--- src/rtl/ahb_sram_ctrl.sv ---
// AHB-Lite slave for a 3K x 32 synchronous SRAM: zero wait states, one-entry write buffer, read forwarding.
// Optional build macro AHB_SRAM_RANGE_ERR_EN turns word indices >= DEPTH into a two-cycle ERROR response.
module ahb_sram_ctrl #(
  parameter int AW    = 12,
  parameter int DEPTH = 3072
) (
  input  logic          HCLK,
  input  logic          HRESETn,
  input  logic          HSEL,
  input  logic [31:0]   HADDR,
  input  logic [1:0]    HTRANS,
  input  logic          HWRITE,
  input  logic [2:0]    HSIZE,
  input  logic [31:0]   HWDATA,
  input  logic          HREADY,
  output logic          HREADYOUT,
  output logic [31:0]   HRDATA,
  output logic          HRESP,
  input  logic [31:0]   SRAMRDATA,
  output logic [3:0]    SRAMWEN,
  output logic [31:0]   SRAMWDATA,
  output logic          SRAMCS0,
  output logic [AW-1:0] SRAMADDR
);

  typedef enum logic [1:0] {ST_IDLE = 2'd0, ST_ERR1 = 2'd1, ST_ERR2 = 2'd2} state_e;

  localparam logic [AW:0] DEPTH_W = (AW+1)'(DEPTH);

  function automatic logic [3:0] lane_be(input logic [2:0] size, input logic [1:0] lo);
    case (size)
      3'd0:    lane_be = 4'b0001 << lo;
      3'd1:    lane_be = lo[1] ? 4'b1100 : 4'b0011;
      3'd2:    lane_be = 4'b1111;
      default: lane_be = 4'b0000;
    endcase
  endfunction

  logic [AW-1:0] idx_s;
  logic [3:0]    be_s;
  logic          acc_s, size_err_s, in_range_s, err_s, rd_acc_s, wr_acc_s;
  logic          unused_s;

  state_e        state_q, state_d;
  logic          hreadyout_q, hreadyout_d, hresp_q, hresp_d;
  logic          dp_wr_q, dp_wr_d, dp_rd_q, dp_rd_d;
  logic [AW-1:0] dp_addr_q, dp_addr_d;
  logic [3:0]    dp_be_q, dp_be_d;
  logic          buf_v_q, buf_v_d;
  logic [AW-1:0] buf_addr_q, buf_addr_d;
  logic [3:0]    buf_be_q, buf_be_d;
  logic [31:0]   buf_data_q, buf_data_d;

  logic          sram_cs_s;
  logic [3:0]    sram_wen_s;
  logic [AW-1:0] sram_addr_s;
  logic [31:0]   sram_wdata_s;
  logic [31:0]   rdata_s;

  assign unused_s = ^{HADDR[31:AW+2], HTRANS[0]};

  // Address-phase decode
  always_comb begin
    idx_s      = HADDR[AW+1:2];
    be_s       = lane_be(HSIZE, HADDR[1:0]);
    acc_s      = HSEL & HREADY & HTRANS[1];
    size_err_s = (HSIZE > 3'd2);
    in_range_s = ({1'b0, idx_s} < DEPTH_W);
`ifdef AHB_SRAM_RANGE_ERR_EN
    err_s      = size_err_s | ~in_range_s;
`else
    err_s      = size_err_s;
`endif
    // Out-of-range transfers never touch the macro in either build.
    rd_acc_s   = acc_s & ~HWRITE & ~err_s & in_range_s;
    wr_acc_s   = acc_s &  HWRITE & ~err_s & in_range_s;
  end

  // Next state: error sequencing, data-phase capture, macro port arbitration and write buffer
  always_comb begin
    state_d      = state_q;
    hreadyout_d  = 1'b1;
    hresp_d      = 1'b0;
    dp_wr_d      = wr_acc_s;
    dp_rd_d      = rd_acc_s;
    dp_addr_d    = idx_s;
    dp_be_d      = be_s;
    buf_v_d      = buf_v_q;
    buf_addr_d   = buf_addr_q;
    buf_be_d     = buf_be_q;
    buf_data_d   = buf_data_q;
    sram_cs_s    = 1'b0;
    sram_wen_s   = 4'b0000;
    sram_addr_s  = idx_s;
    sram_wdata_s = buf_data_q;

    case (state_q)
      ST_ERR1: begin
        state_d     = ST_ERR2;
        hreadyout_d = 1'b1;
        hresp_d     = 1'b1;
      end
      ST_IDLE, ST_ERR2: begin
        if (acc_s & err_s) begin
          state_d     = ST_ERR1;
          hreadyout_d = 1'b0;
          hresp_d     = 1'b1;
        end else begin
          state_d     = ST_IDLE;
          hreadyout_d = 1'b1;
          hresp_d     = 1'b0;
        end
      end
      default: begin
        state_d     = ST_IDLE;
        hreadyout_d = 1'b1;
        hresp_d     = 1'b0;
      end
    endcase

    // A read owns the port; a data-phase write colliding with it is parked in the buffer.
    if (rd_acc_s) begin
      sram_cs_s   = 1'b1;
      sram_addr_s = idx_s;
      if (dp_wr_q) begin
        buf_v_d    = 1'b1;
        buf_addr_d = dp_addr_q;
        buf_be_d   = dp_be_q;
        buf_data_d = HWDATA;
      end else begin
        buf_v_d    = buf_v_q;
      end
    end else if (buf_v_q) begin
      sram_cs_s    = 1'b1;
      sram_wen_s   = buf_be_q;
      sram_addr_s  = buf_addr_q;
      sram_wdata_s = buf_data_q;
      buf_v_d      = 1'b0;
    end else if (dp_wr_q) begin
      sram_cs_s    = 1'b1;
      sram_wen_s   = dp_be_q;
      sram_addr_s  = dp_addr_q;
      sram_wdata_s = HWDATA;
    end else begin
      sram_cs_s    = 1'b0;
    end
  end

  // Read data merge: bytes held in the write buffer override stale macro data
  always_comb begin
    rdata_s = 32'd0;
    if (dp_rd_q) begin
      for (int i = 0; i < 4; i++) begin
        if (buf_v_q && (buf_addr_q == dp_addr_q) && buf_be_q[i]) begin
          rdata_s[8*i +: 8] = buf_data_q[8*i +: 8];
        end else begin
          rdata_s[8*i +: 8] = SRAMRDATA[8*i +: 8];
        end
      end
    end else begin
      rdata_s = 32'd0;
    end
  end

  // State and output registers
  always_ff @(posedge HCLK or negedge HRESETn) begin
    if (!HRESETn) begin
      state_q     <= ST_IDLE;
      hreadyout_q <= 1'b1;
      hresp_q     <= 1'b0;
      dp_wr_q     <= 1'b0;
      dp_rd_q     <= 1'b0;
      dp_addr_q   <= '0;
      dp_be_q     <= 4'b0000;
      buf_v_q     <= 1'b0;
      buf_addr_q  <= '0;
      buf_be_q    <= 4'b0000;
      buf_data_q  <= 32'd0;
    end else begin
      state_q     <= state_d;
      hreadyout_q <= hreadyout_d;
      hresp_q     <= hresp_d;
      dp_wr_q     <= dp_wr_d;
      dp_rd_q     <= dp_rd_d;
      dp_addr_q   <= dp_addr_d;
      dp_be_q     <= dp_be_d;
      buf_v_q     <= buf_v_d;
      buf_addr_q  <= buf_addr_d;
      buf_be_q    <= buf_be_d;
      buf_data_q  <= buf_data_d;
    end
  end

  // The macro must stay idle while reset is held, even if the bus presents a read.
  assign SRAMCS0   = sram_cs_s & HRESETn;
  assign SRAMWEN   = sram_wen_s & {4{HRESETn}};
  assign SRAMADDR  = sram_addr_s;
  assign SRAMWDATA = sram_wdata_s;
  assign HREADYOUT = hreadyout_q;
  assign HRESP     = hresp_q;
  assign HRDATA    = rdata_s;

endmodule

--- config.mk ---
export PLATFORM = asap7
export DESIGN_NAME = ahb_sram_ctrl
export DESIGN_NICKNAME = d
export VERILOG_FILES = /design/src/rtl/ahb_sram_ctrl.sv
export SDC_FILE = /design/constraint.sdc
export NUM_CORES = 1
export LEC_CHECK = 0
export BUFFER_PORTS_ARGS = -buffer_cell BUFx4_ASAP7_75t_R
export CAP_MARGIN = 10
export CORE_UTILIZATION = 45
export CORNER = TC
export DETAILED_ROUTE_END_ITERATION = 10
export PLACE_DENSITY = 0.73
export SLEW_MARGIN = 20
export SYNTH_ARGS = -nofsm -noshare
export SYNTH_HDL_FRONTEND = slang
export SYNTH_SLANG_ARGS = --single-unit
export TNS_END_PERCENT = 50
--- constraint.sdc ---
# times in ps, capacitances in fF
create_clock -name HCLK -period 620 [get_ports HCLK]
set_clock_uncertainty 10 [all_clocks]
set_input_delay 62 -clock HCLK [delete_from_list [all_inputs] [get_ports HCLK]]
set_output_delay 62 -clock HCLK [all_outputs]
set_load 5 [all_outputs]
## Yosys cells after proc, flatten, opt, wreduce, memory -nomap -nowiden

Index checks and enable logic that the tools add are counted.

- $lt $le $gt $ge: 2
- Equality and inequality tests: 6
- Shift operators: 1
- Muxes and demuxes: 27
- Bitwise operators: 13
- Reduce and logical (&&, ||, !) cells: 9

Operators with widths:

| cell | count |
|---|---|
| $mux 32 | 4 |
| $mux 12 | 3 |
| $mux 8 | 4 |
| $mux 4 | 4 |
| $eq 12x12->1 | 1 |
| $lt 12x12->1 const B | 1 |
| $pmux 4 s3 | 1 |
| $and 1x1->1 | 10 |
| $mux 1 | 9 |
| $logic_and 1x1->1 | 5 |
| $and 4x4->4 | 1 |
| $pmux 2 s2 | 1 |
| $shl 1x2->4 const A | 1 |
| $eq 3x1->1 const B | 1 |
| $eq 3x2->1 const B | 1 |
| $gt 3x2->1 const B | 1 |
| $logic_not 3->1 | 1 |
| $eq 2x1->1 const B | 1 |
| $eq 2x2->1 const B | 1 |
| $logic_not 2->1 | 1 |
| $ne 2x2->1 const B | 1 |
| $not 1->1 | 2 |
| $pmux 1 s2 | 1 |
| $reduce_and 2->1 | 1 |
| $reduce_or 2->1 | 1 |

- Register bits after elaboration: 71
- Bits of input ports: 106
- Output and inout port bits: 83

## Longest topological paths before layout

Gate-level depths: netlist of run 1.

- Depth in word-level cells: 7
- Gate-level depth with buffers: 8

## Worst setup path after synthesis of run 1

OpenSTA, ideal clock, no wires.

- Path kind: register to output
- Start: register dp_addr_q[2]
- End: output port HRDATA[10]
- Data arrival time: 285.8 ps
- Required time: 548.0 ps
- Slack: 262.2 ps
- Cell stages (with the launch flop): 8
- Buffers on the path: 2
- Path through: DFFASRHQNx1 XOR2x2 OR3x1 OR4x1 BUFx6f BUFx6f OR5x1 OAI21x1

- Word-level cells in the longest chain between the ends: 5

Ends and longest elaborated chain:

| what | RTL line | text |
|---|---|---|
| from (decl) | 47 | `logic [AW-1:0] dp_addr_q, dp_addr_d;` |
| from (signal assigned) | 185 | `dp_addr_q <= dp_addr_d;` |
| $eq 12x12->1 | 154 | `if (buf_v_q && (buf_addr_q == dp_addr_q) && buf_be_q[i]) begin` |
| $logic_and 1x1->1 (2 in a row) | 154 |  |
| $mux 8 | 154 |  |
| $mux 32 | 152 | `if (dp_rd_q) begin` |
| to (decl) | 17 | `output logic [31:0] HRDATA,` |

Every way passes these cells.

## Worst setup path after layout of run 1

- Start: register dp_addr_q[2]
- End: output port HRDATA[24]

The elaborated chain is that of the path after synthesis.

==> flow_summary.ini, run 1 <==
[power]
p_sw_w = 0.00008046
power.sequential.fraction_pct = 41.2
clkPwrFrac_pct = 37.1
peakVddDrop_uv = 989.9
power.density_nw_per_um2 = 2929
p_int_w = 0.0001862
power_frac_comb_pct = 21.6
p_sw_share_pct = 30.16
power_leakage_nw = 85.98

[global_routing]
grt_pass1_vias = 5470
overflow = 0
track_usage_pct = 10.11
grt_pass1_wl_um = 2717
grt_max_degree = 77

[cells_and_area]
nets = 841
diodes = 0
syn_to_final_growth_pct = 32.41
final_util_pct = 60.88
final_layout_size_suffix_gt1_share_pct = 36.89

[critical_path]
critical_path_class = reg2out
crit_chain = XOR2x2 -> OR3x1 -> OR4x1 -> BUFx3 -> OR5x1 -> OAI21x1 -> BUFx4
slowest_stage = OR4x1
required_ps = 548
start_kind = flip-flop
cp_max_fo = 23
arrival_ps = 483
cp_num_buf_inv = 2
cp_slowest_stage_delay_ps = 110
cp-end-kind = output pin
critPathTopFamily = simple AND/OR/NAND/NOR gates
r2r_slack_ps = 293

[route]
wl_m3_um = 785
wl_per_cell_um = 2.053
m2_length_um = 638
drt_iter0_drc = 153
vias = 5834
wl_m4_um = 188
drt_wl_total_um = 1704
drc = 0
drtAntennaViolNets = 0
vias_per_cell = 7.029
first_pass_iters = 3

[clock_network]
cts_tree = done
cts_inserted_buffers = 9
clock-sinks = 71
cts_buffer_depth = 2
cts_setup_buffers = 0
cts-resized-gates = 0
clkTransAtPathRegs_ps = 23
cts_root_buf = BUFx4
h-tree-depth = 3
worstSkewPairLatency_ps = 62
holdBufCountCts = 12

[sta]
fin_tns_setup_ps = 0
rsz0062_at_grt = false
setup_ws_ps = 65.14
period_minus_slack_ps = 554.9
hold_violations = 0
max_clock_freq_ghz = 1.802
slew_headroom_pct = 33.92
tightest_slew_ps = 211.4
fin_crit_sh_pct = 89.49
drv_slew = 0
setup_viol = 0

[die]
die_w_um = 14.36
rows = 45
fp.dieH_um = 14.36
io_pins = 189
core-area_um2 = 149.6
dieArea_um2 = 206.3
initial_core_util_pct = 45.97

[flow_run]
maxCapViolations = 0

[synthesis]
netlist_area_um2 = 68.77
postSynthCellCount = 509
synth_seq_area_share_pct = 39.14
postSynthAreaPerCell_um2 = 0.1351
yosysUniqueCellTypes = 31
ys_seq_elements = 71
yosysWarnings = 1

[place]
numPortBuffers = 169
place.gp.congestion = 0.5673
post-place-ws_ps = 135.9
hpwlAfterDp_um = 1239

[outcome]
outcome = complete, no violations

[worst_hold_path]
holdCritPathClass = in2reg
[Yosys cell counts, drive strengths merged]
cell / n / area share [%]
AO21: 84 / 11
DFFASRHQN: 71 / 39
NOR2: 64 / 8.1
BUF: 44 / 6.1
NAND2: 41 / 5.2
INV: 32 / 2.1
OR5: 31 / 5.3
OAI21: 30 / 5.1
OA21: 25 / 3.7
OR3: 19 / 2.4
AND3: 17 / 2.2
AO22: 11 / 2.1
AND2: 6 / 0.93
AOI21: 5 / 0.85
OR2: 5 / 0.64
NOR3: 4 / 1.3
OA211: 4 / 0.68
OAI22: 4 / 0.85
OR4: 4 / 0.59
XOR2: 4 / 0.93
AND4: 1 / 0.15
AO221: 1 / 0.21
AO222: 1 / 0.25
TIEHI: 1 / 0.064
[power by group through the flow]
stage / Clock, W / Sequential (W) / Combinational, W
floorplan: 0 / 0.000113 / 0.0000280
global placement: 0 / 0.000113 / 0.0000559
detailed placement: 0 / 0.000113 / 0.0000563
CTS: 0.000101 / 0.000110 / 0.0000578
global route: 0.000105 / 0.000110 / 0.0000603
finish: 0.0000991 / 0.000110 / 0.0000577
[worst paths after layout]
kind / cells past startpoint / end / startpoint
hold reg to reg: 1 / buf_be_q[2] / buf_be_q[2]
setup / recovery: 7 / HRDATA[24] / dp_addr_q[2]
setup reg to reg: 5 / buf_data_q[11] / dp_wr_q
max in group asynchronous: 1 / HREADYOUT / HRESETn
min in group asynchronous: 1 / buf_data_q[17] / HRESETn
hold / removal: 2 / dp_wr_q / HWRITE
[state kept, by name, summed over array words and instances (netlist names)]
signal and cells:
state_q 2, HRESP 1, dp_wr_q 1, dp_be_q 4, dp_addr_q 12, buf_v_q 1, buf_addr_q 12, buf_data_q 32
dp_rd_q 1, buf_be_q 4, HREADYOUT 1
[worst reg2reg max path: cells and delay by family, from the launching register on]
kind / cells / stage delay (ps)
AO/OA/AOI/OAI: 1 / 31
buffers and inverters: 2 / 62
flip-flops: 1 / 89
AND/OR/NAND/NOR: 2 / 129
[logic make-up after synthesis]
| kind of cell | after synthesis | share of synthesized area (%) |
|---|---|---|
| simple gates | 192 | 26.82 |
| compound gates | 165 | 24.85 |
| buf+inv | 76 | 8.204 |
| flops | 71 | 39.14 |
| xor+xnor | 4 | 0.9328 |
| other cells | 1 | 0.06360 |
[layout by cell type (no fill, tap or decap), types with 5 or more instances in the layout]
cell         netlist  layout
BUFx2             28      13
TIEHIx1            1      71
INVx1             31      31
BUFx4              0     178
AO21x2            20      20
OR3x1             19      19
OR5x1             31      31
NAND2x1           41      41
DFFASRHQNx1       71      71
OAI21x1           30      30
AOI21x1            5       5
AO22x1            11      11
OR2x2              5       5
BUFx3              5       6
OA21x2            25      25
NOR2x1            64      64
AO21x1            64      64
AND3x1            17      17
[cell type report]
cell class	instances	area (µm²)
clock inverters	3	0.2624
inverters	32	1.443
fillers	831	58.52
well taps	90	2.624
multi-input cells	361	36.17
clock buffers	13	1.604
tie cells	71	3.106
flip-flops and latches	71	26.91
repair buffers	189	18.94
[layer usage]
metal | part of all wire, % | vias up | global-route usage [%]
M7 | 0 | - | 0
M6 | 0 | 0 | 0
M5 | 5.3 | 0 | 4.284
M4 | 11 | 90 | 3.121
M3 | 46 | 436 | 18.68
M2 | 37 | 3143 | 23.70
M1 | - | 2165 | -
[metrics by stage]
step | cell area, µm² | total power [W] | cells | hold slack (ps)
5_1_grt | 91.07 | 0.0002757 | 830 | 6.435
6_report | 91.07 | 0.0002668 | 830 | 10.41
3_5_place_dp | 88.03 | 0.0001695 | 800 | 55.53
4_1_cts | 90.78 | 0.0002683 | 828 | 8.220
2_1_floorplan | 71.84 | 0.0001408 | 579 | 25.33
3_3_place_gp | 88.03 | 0.0001690 | 800 | 53.11
Note: power is estimated with default switching activity, not from simulation.
==> run 2: changes to the inputs <==
--- a/config.mk
+++ b/config.mk
@@ -5,14 +5,15 @@
 export SDC_FILE = /design/constraint.sdc
 export NUM_CORES = 1
 export LEC_CHECK = 0
+export ABC_AREA = 1
 export BUFFER_PORTS_ARGS = -buffer_cell BUFx4_ASAP7_75t_R
 export CAP_MARGIN = 10
 export CORE_UTILIZATION = 45
 export CORNER = TC
 export DETAILED_ROUTE_END_ITERATION = 10
-export PLACE_DENSITY = 0.73
+export PLACE_DENSITY = 0.72
 export SLEW_MARGIN = 20
 export SYNTH_ARGS = -nofsm -noshare
 export SYNTH_HDL_FRONTEND = slang
 export SYNTH_SLANG_ARGS = --single-unit
-export TNS_END_PERCENT = 50
+export TNS_END_PERCENT = 10
==> flow_summary.ini, run 2 <==
[outcome]
outcome = complete, no violations

[synthesis]
postSynthAreaPerCell_um2 = 0.1324
yosys.area.top_type_share_pct = 33.27
synth_compound_area_share_pct = 28.70
yosysTopAreaCell = DFFASRHQNx1
synthAdderAreaFrac_pct = 0
yosysWarnings = 1
netlist_area_um2 = 80.89
yosys-top-cells-count = NOR2x1 (82), OAI21x1 (81), DFFASRHQNx1 (71), AO21x1 (67), INVx1 (67)
synthXorXnorAreaFrac_pct = 2.776
synth_comb_area_leader = compound AO/OA/AOI/OAI gates
async_reset_ff_share_pct = 100.0
yosysUniqueCellTypes = 27
yosysMostFrequentCell = NOR2x1
synthSimpleGateAreaFrac_pct = 24.60
ys_seq_elements = 71
postSynthCellCount = 611
ys.flop_type = DFFASRHQNx1
synth_seq_area_share_pct = 33.27
synth_area_leaders = DFFASRHQNx1 (33%), OAI21x1 (12%), NOR2x1 (8.9%)

[place]
hpwlAfterDp_um = 1293
numPortBuffers = 169
placed_cell_area_um2 = 99.17
place.gp.congestion = 0.5789

[route]
wl_per_cell_um = 1.908
drc = 0
vias = 6182
drtAntennaViolNets = 0
drt_iter0_drc = 117
vias_per_cell = 6.591
first_pass_iters = 3
drt_wl_total_um = 1790

[power]
p_sw_share_pct = 32.67
power.density_nw_per_um2 = 2761
power_leakage_nw = 90.04
clkPwrFrac_pct = 36.5
power_w = 0.0002833
power.sequential.fraction_pct = 36.9
p_int_w = 0.0001906
power_frac_comb_pct = 26.6
p_sw_w = 0.00009256
peakVddDrop_uv = 1151

[global_routing]
overflow = 0
track_usage_pct = 9.208
grt_pass1_vias = 5962
grt_max_degree = 91
grt_pass1_wl_um = 2903

[cells_and_area]
diodes = 0
reg_top3 = buf_data_q: 32 flops, buf_addr_q: 12 flops, dp_addr_q: 12 flops
final_layout_size_suffix_gt1_share_pct = 28.81
layout_common_cells = BUFx4 (178), NOR2x1 (82), OAI21x1 (81), DFFASRHQNx1 (71), TIEHIx1 (71)
top_register = buf_data_q
final_util_pct = 58.15
postLayoutCellArea_um2 = 102.6
syn_to_final_growth_pct = 26.86
nets = 941
final_common_cell = BUFx4
largest_reg_flops = 32

[critical_path]
cp_slowest_stage_delay_ps = 80
r2r_slack_ps = 286
worstRegToRegCells = 4
start_kind = flip-flop
cp-end-kind = output pin
critical_path_class = reg2out
cp_max_fo = 19
required_ps = 548
r2r-start = dp_wr_q
crit_chain = INVx1 -> OAI21x1 -> NOR2x1 -> NAND2x1 -> NOR2x2 -> BUFx16f -> BUFx12f -> NAND3x1 -> AOI21x1 -> BUFx4
arrival_ps = 438
r2r_end = buf_be_q[3]
slowest_stage = DFFASRHQNx1

[clock_network]
h-tree-depth = 3
cts_root_buf = BUFx4
clock-sinks = 71
worstSkewPairLatency_ps = 63
cts_tree = done
cts_inserted_buffers = 9
cts_setup_buffers = 0
clkTransAtPathRegs_ps = 23
cts_buffer_depth = 2

[sta]
slew_headroom_pct = 15.36
fin_crit_sh_pct = 82.31
hold_violations = 0
tightest_slew_ps = 270.8
max_clock_freq_ghz = 1.960
setup_viol = 0
drv_slew = 0
worst_hold_slack_ps = 6.735
rsz0062_at_grt = false
period_minus_slack_ps = 510.3
fin_tns_setup_ps = 0

[die]
die_w_um = 15.41
dieArea_um2 = 237.4
io_pins = 189
initial_core_util_pct = 45.84
core-area_um2 = 176.5
rows = 49
fp.dieH_um = 15.41

[flow_run]
maxCapViolations = 0

[worst_hold_path]
holdCritPathClass = in2async
-- run 2: cell count changes after synthesis, sizes merged, moves of 7 or more --
| cell | delta |
|---|---|
| OR5 | -31 |
| XOR2 | +8 |
| NAND3 | +33 |
| AOI21 | +40 |
| NOR2 | +19 |
| INV | +37 |
| AND2 | +9 |
| AND3 | -9 |
| OA21 | -21 |
| AO21 | -17 |
| OR3 | -7 |
| OAI21 | +51 |
-- run 2: area by class of cell --
type / instances / area [µm²]
Fill cell: 950 / 73.85
Multi-Input combinational cell: 425 / 45.36
Tie cell: 71 / 3.106
Clock buffer: 15 / 1.895
Tap cell: 98 / 2.858
Sequential cell: 71 / 26.91
Timing Repair Buffer: 188 / 19.32
Inverter: 69 / 3.076
Clock inverter: 1 / 0.08748
-- run 2: critical path: cells and delay by family (launching register included) --
kind / cells / cell delay [ps]
buf+inv: 4 / 163
flops: 1 / 80
compound gates: 2 / 42
simple gates: 4 / 75
-- run 2: how the worst max path moves through the flow --
stage | from | to | slack [ps] | cells after the start
floorplan | buf_v_q | HRDATA[24] | 289 | 8
global placement | buf_v_q | HRDATA[12] | 154 | 8
detailed placement | buf_v_q | HRDATA[12] | 156 | 8
CTS | buf_v_q | HRDATA[25] | 81 | 8
global route | buf_v_q | HRDATA[25] | 91 | 10
finish | buf_v_q | HRDATA[29] | 110 | 10
-- run 2: cells by family (layout without fill, tap and decap cells) --
family          after synthesis  in the layout
compound gates              214            214
xor+xnor                     14             14
buf+inv                     114            273
flops                        71             71
other cells                   1             71
simple gates                197            197
-- run 2: power groups by stage --
stage                     combinational, W  clock, W  sequential [W]
after detailed placement         0.0000741         0        0.000107
after global routing             0.0000785  0.000109        0.000105
after global placement           0.0000735         0        0.000107
after CTS                        0.0000756  0.000105        0.000105
after floorplan                  0.0000452         0        0.000106
final                            0.0000752  0.000103        0.000105
-- run 2: through the flow --
stage / setup slack [ps] / instances
final: 109.7 / 938
after global routing: 91.04 / 938
after CTS: 81.22 / 936
after detailed placement: 156.2 / 908
after global placement: 153.8 / 908
after floorplan: 288.9 / 681
-- run 2: what timing repair did --
item                                   in CTS  in global routing
hold buffers                               12                  0
endpoints found under the hold margin      12                  0
gates resized for setup                     0                  0
-- run 2: layer usage --
metal / global-route usage, % / part of all wire, % / vias up / wire (µm)
M7: 0 / 0 / - / 0
M6: 0 / 0 / 0 / 0
M5: 3.236 / 4.6 / 0 / 83
M4: 2.233 / 7.3 / 107 / 131
M3: 18.55 / 49 / 384 / 883
M2: 20.90 / 39 / 3306 / 691
M1: - / - / 2385 / -
==> run 3: changes to the inputs <==
--- a/config.mk
+++ b/config.mk
@@ -11,7 +11,7 @@
 export CORE_UTILIZATION = 45
 export CORNER = TC
 export DETAILED_ROUTE_END_ITERATION = 10
-export PLACE_DENSITY = 0.72
+export PLACE_DENSITY = 0.74
 export SLEW_MARGIN = 20
 export SYNTH_ARGS = -nofsm -noshare
 export SYNTH_HDL_FRONTEND = slang
==> constraint.sdc (replaced) <==
# times in ps, capacitances in fF
create_clock -name HCLK -period 460 [get_ports HCLK]
set_clock_uncertainty 10 [all_clocks]
set_input_delay 46 -clock HCLK [delete_from_list [all_inputs] [get_ports HCLK]]
set_output_delay 46 -clock HCLK [all_outputs]
set_load 5 [all_outputs]
==> flow_summary.ini, run 3 (synthesis gave the netlist of run 2 again) <==
[critical_path]
r2r_slack_ps = 118
worstRegToRegCells = 4
critical_path_class = reg2out
critPathTopFamily = buffers and inverters
cp_max_fo = 32
start_kind = flip-flop
crit_chain = XOR2x2 -> NOR2x1 -> NAND2x1 -> NOR2x1 -> NAND2x1 -> BUFx3 -> OAI21x1 -> AOI21x1 -> BUFx4
arrival_ps = 382
slowest_stage = DFFASRHQNx1
cp_num_buf_inv = 2
required_ps = 404
r2r-start = dp_wr_q
cp-end-kind = output pin
r2r_end = buf_addr_q[7]
cp_slowest_stage_delay_ps = 79

[sta]
hold_violations = 0
max_clock_freq_ghz = 2.284
slew_headroom_pct = 48.71
fin_crit_sh_pct = 95.16
tightest_slew_ps = 164.1
drv_slew = 0
rsz0062_at_grt = false
period_minus_slack_ps = 437.8
fin_tns_setup_ps = 0
setup_viol = 0

[cells_and_area]
final_util_pct = 58.71
layout_common_cells = BUFx4 (178), NOR2x1 (82), OAI21x1 (81), DFFASRHQNx1 (71), TIEHIx1 (71)
final_layout_size_suffix_gt1_share_pct = 30.58
diodes = 0
n_fill_cell = 909
largest_reg_flops = 32
reg_top3 = buf_data_q: 32 flops, buf_addr_q: 12 flops, dp_addr_q: 12 flops
nets = 963
syn_to_final_growth_pct = 28.08
final_common_cell = BUFx4
multi_input_area_um2 = 45.36
top_register = buf_data_q
regArea_um2 = 26.91

[global_routing]
grtUsagem4_pct = 2.250
grt_pass1_wl_um = 2898
grt_max_degree = 66
busiest_layer = M2
track_usage_pct = 9.216
use_m3_pct = 18.28
overflow = 0
grtUsagem2_pct = 20.92
grt_pass1_vias = 6042

[clock_network]
cts_tree = done
clock-sinks = 71
h-tree-depth = 3
cts_buffer_depth = 2
clkTransAtPathRegs_ps = 20
cts_root_buf = BUFx4
worstSkewPairLatency_ps = 61
cts_inserted_buffers = 9

[route]
vias_per_cell = 6.476
drt_wl_total_um = 1790
wl_per_cell_um = 1.868
m2_length_um = 676
drc = 0
first_pass_iters = 4
drt_iter0_drc = 159
drtAntennaViolNets = 0
wl_m3_um = 874
vias = 6204
wl_m4_um = 147

[outcome]
outcome = complete, no violations

[worst_hold_path]
min_to = dp_be_q[2]
min-delay-start = HADDR[1]
hold_path_depth = 3
holdCritPathClass = in2reg

[die]
io_pins = 189
initial_core_util_pct = 45.84
dieArea_um2 = 237.4
rows = 49
fp.dieH_um = 15.41
die_w_um = 15.41
core-area_um2 = 176.5

[power]
p_sw_w = 0.0001217
power_leakage_nw = 90.55
clkPwrFrac_pct = 33.3
power.sequential.fraction_pct = 38.3
p_int_w = 0.0002458
peakVddDrop_uv = 1585
power_frac_comb_pct = 28.4
power.density_nw_per_um2 = 3548
p_sw_share_pct = 33.10

[place]
numPortBuffers = 169
hpwlAfterDp_um = 1353
place.gp.congestion = 0.5694

[flow_run]
maxCapViolations = 0
## run 3: worst max path at each step
stage	startpoint	endpoint	slack, ps	cells after the start
floorplan	buf_v_q	HRDATA[24]	145	8
global placement	HSIZE[1]	SRAMADDR[5]	83	9
detailed placement	HSIZE[1]	SRAMADDR[2]	82	9
CTS	buf_v_q	HRDATA[16]	18	9
global route	buf_addr_q[11]	HRDATA[11]	5	9
finish	buf_addr_q[0]	HRDATA[11]	22	9
## run 3: power groups by stage
stage | sequential, W | clock (W) | combinational, W
after floorplan | 0.000143 | 0 | 0.0000609
after global routing | 0.000141 | 0.000130 | 0.000109
after CTS | 0.000141 | 0.000124 | 0.000105
final | 0.000141 | 0.000122 | 0.000105
after detailed placement | 0.000145 | 0 | 0.000101
after global placement | 0.000144 | 0 | 0.0000998
## run 3: area by class of cell
| type | instances | share of cell area [%] |
|---|---|---|
| Inverter | 69 | 2.983 |
| Sequential cell | 71 | 25.98 |
| Multi-Input combinational cell | 425 | 43.78 |
| Tap cell | 98 | 2.758 |
| Timing Repair Buffer | 210 | 19.94 |
| Tie cell | 71 | 2.997 |
| Clock buffer | 14 | 1.562 |
## run 3: stage by stage
stage | setup WS (ps) | area, µm² | hold WS (ps) | instances | total power, W
floorplan | 144.9 | 83.95 | 9.332 | 681 | 0.0002035
global placement | 82.75 | 99.93 | 49.20 | 916 | 0.0002440
detailed placement | 82.20 | 99.93 | 49.34 | 916 | 0.0002453
CTS | 18.20 | 103.6 | 2.912 | 958 | 0.0003699
global route | 5.144 | 103.6 | 1.741 | 958 | 0.0003803
finish | 22.25 | 103.6 | 5.735 | 958 | 0.0003675
## run 3: tightest hold or removal path, stage by stage
cell and delay, ps:
BUFx4 23, INVx1 13, OAI22x1 11
## run 3: what timing repair did
item | 4_1_cts | 5_1_grt
setup buffers | 0 | 0
gates resized for setup | 0 | 1
hold buffers | 28 | 0
endpoints found under the setup margin | 0 | 1
hold endpoints to repair | 39 | 0
## run 3: metal layers
layer  share of wire (%)  vias to the layer above
M1                     -                     2427
M4                   8.2                      103
M2                    38                     3291
M5                   5.1                        0
M7                     0                        -
M6                     0                        0
M3                    49                      383
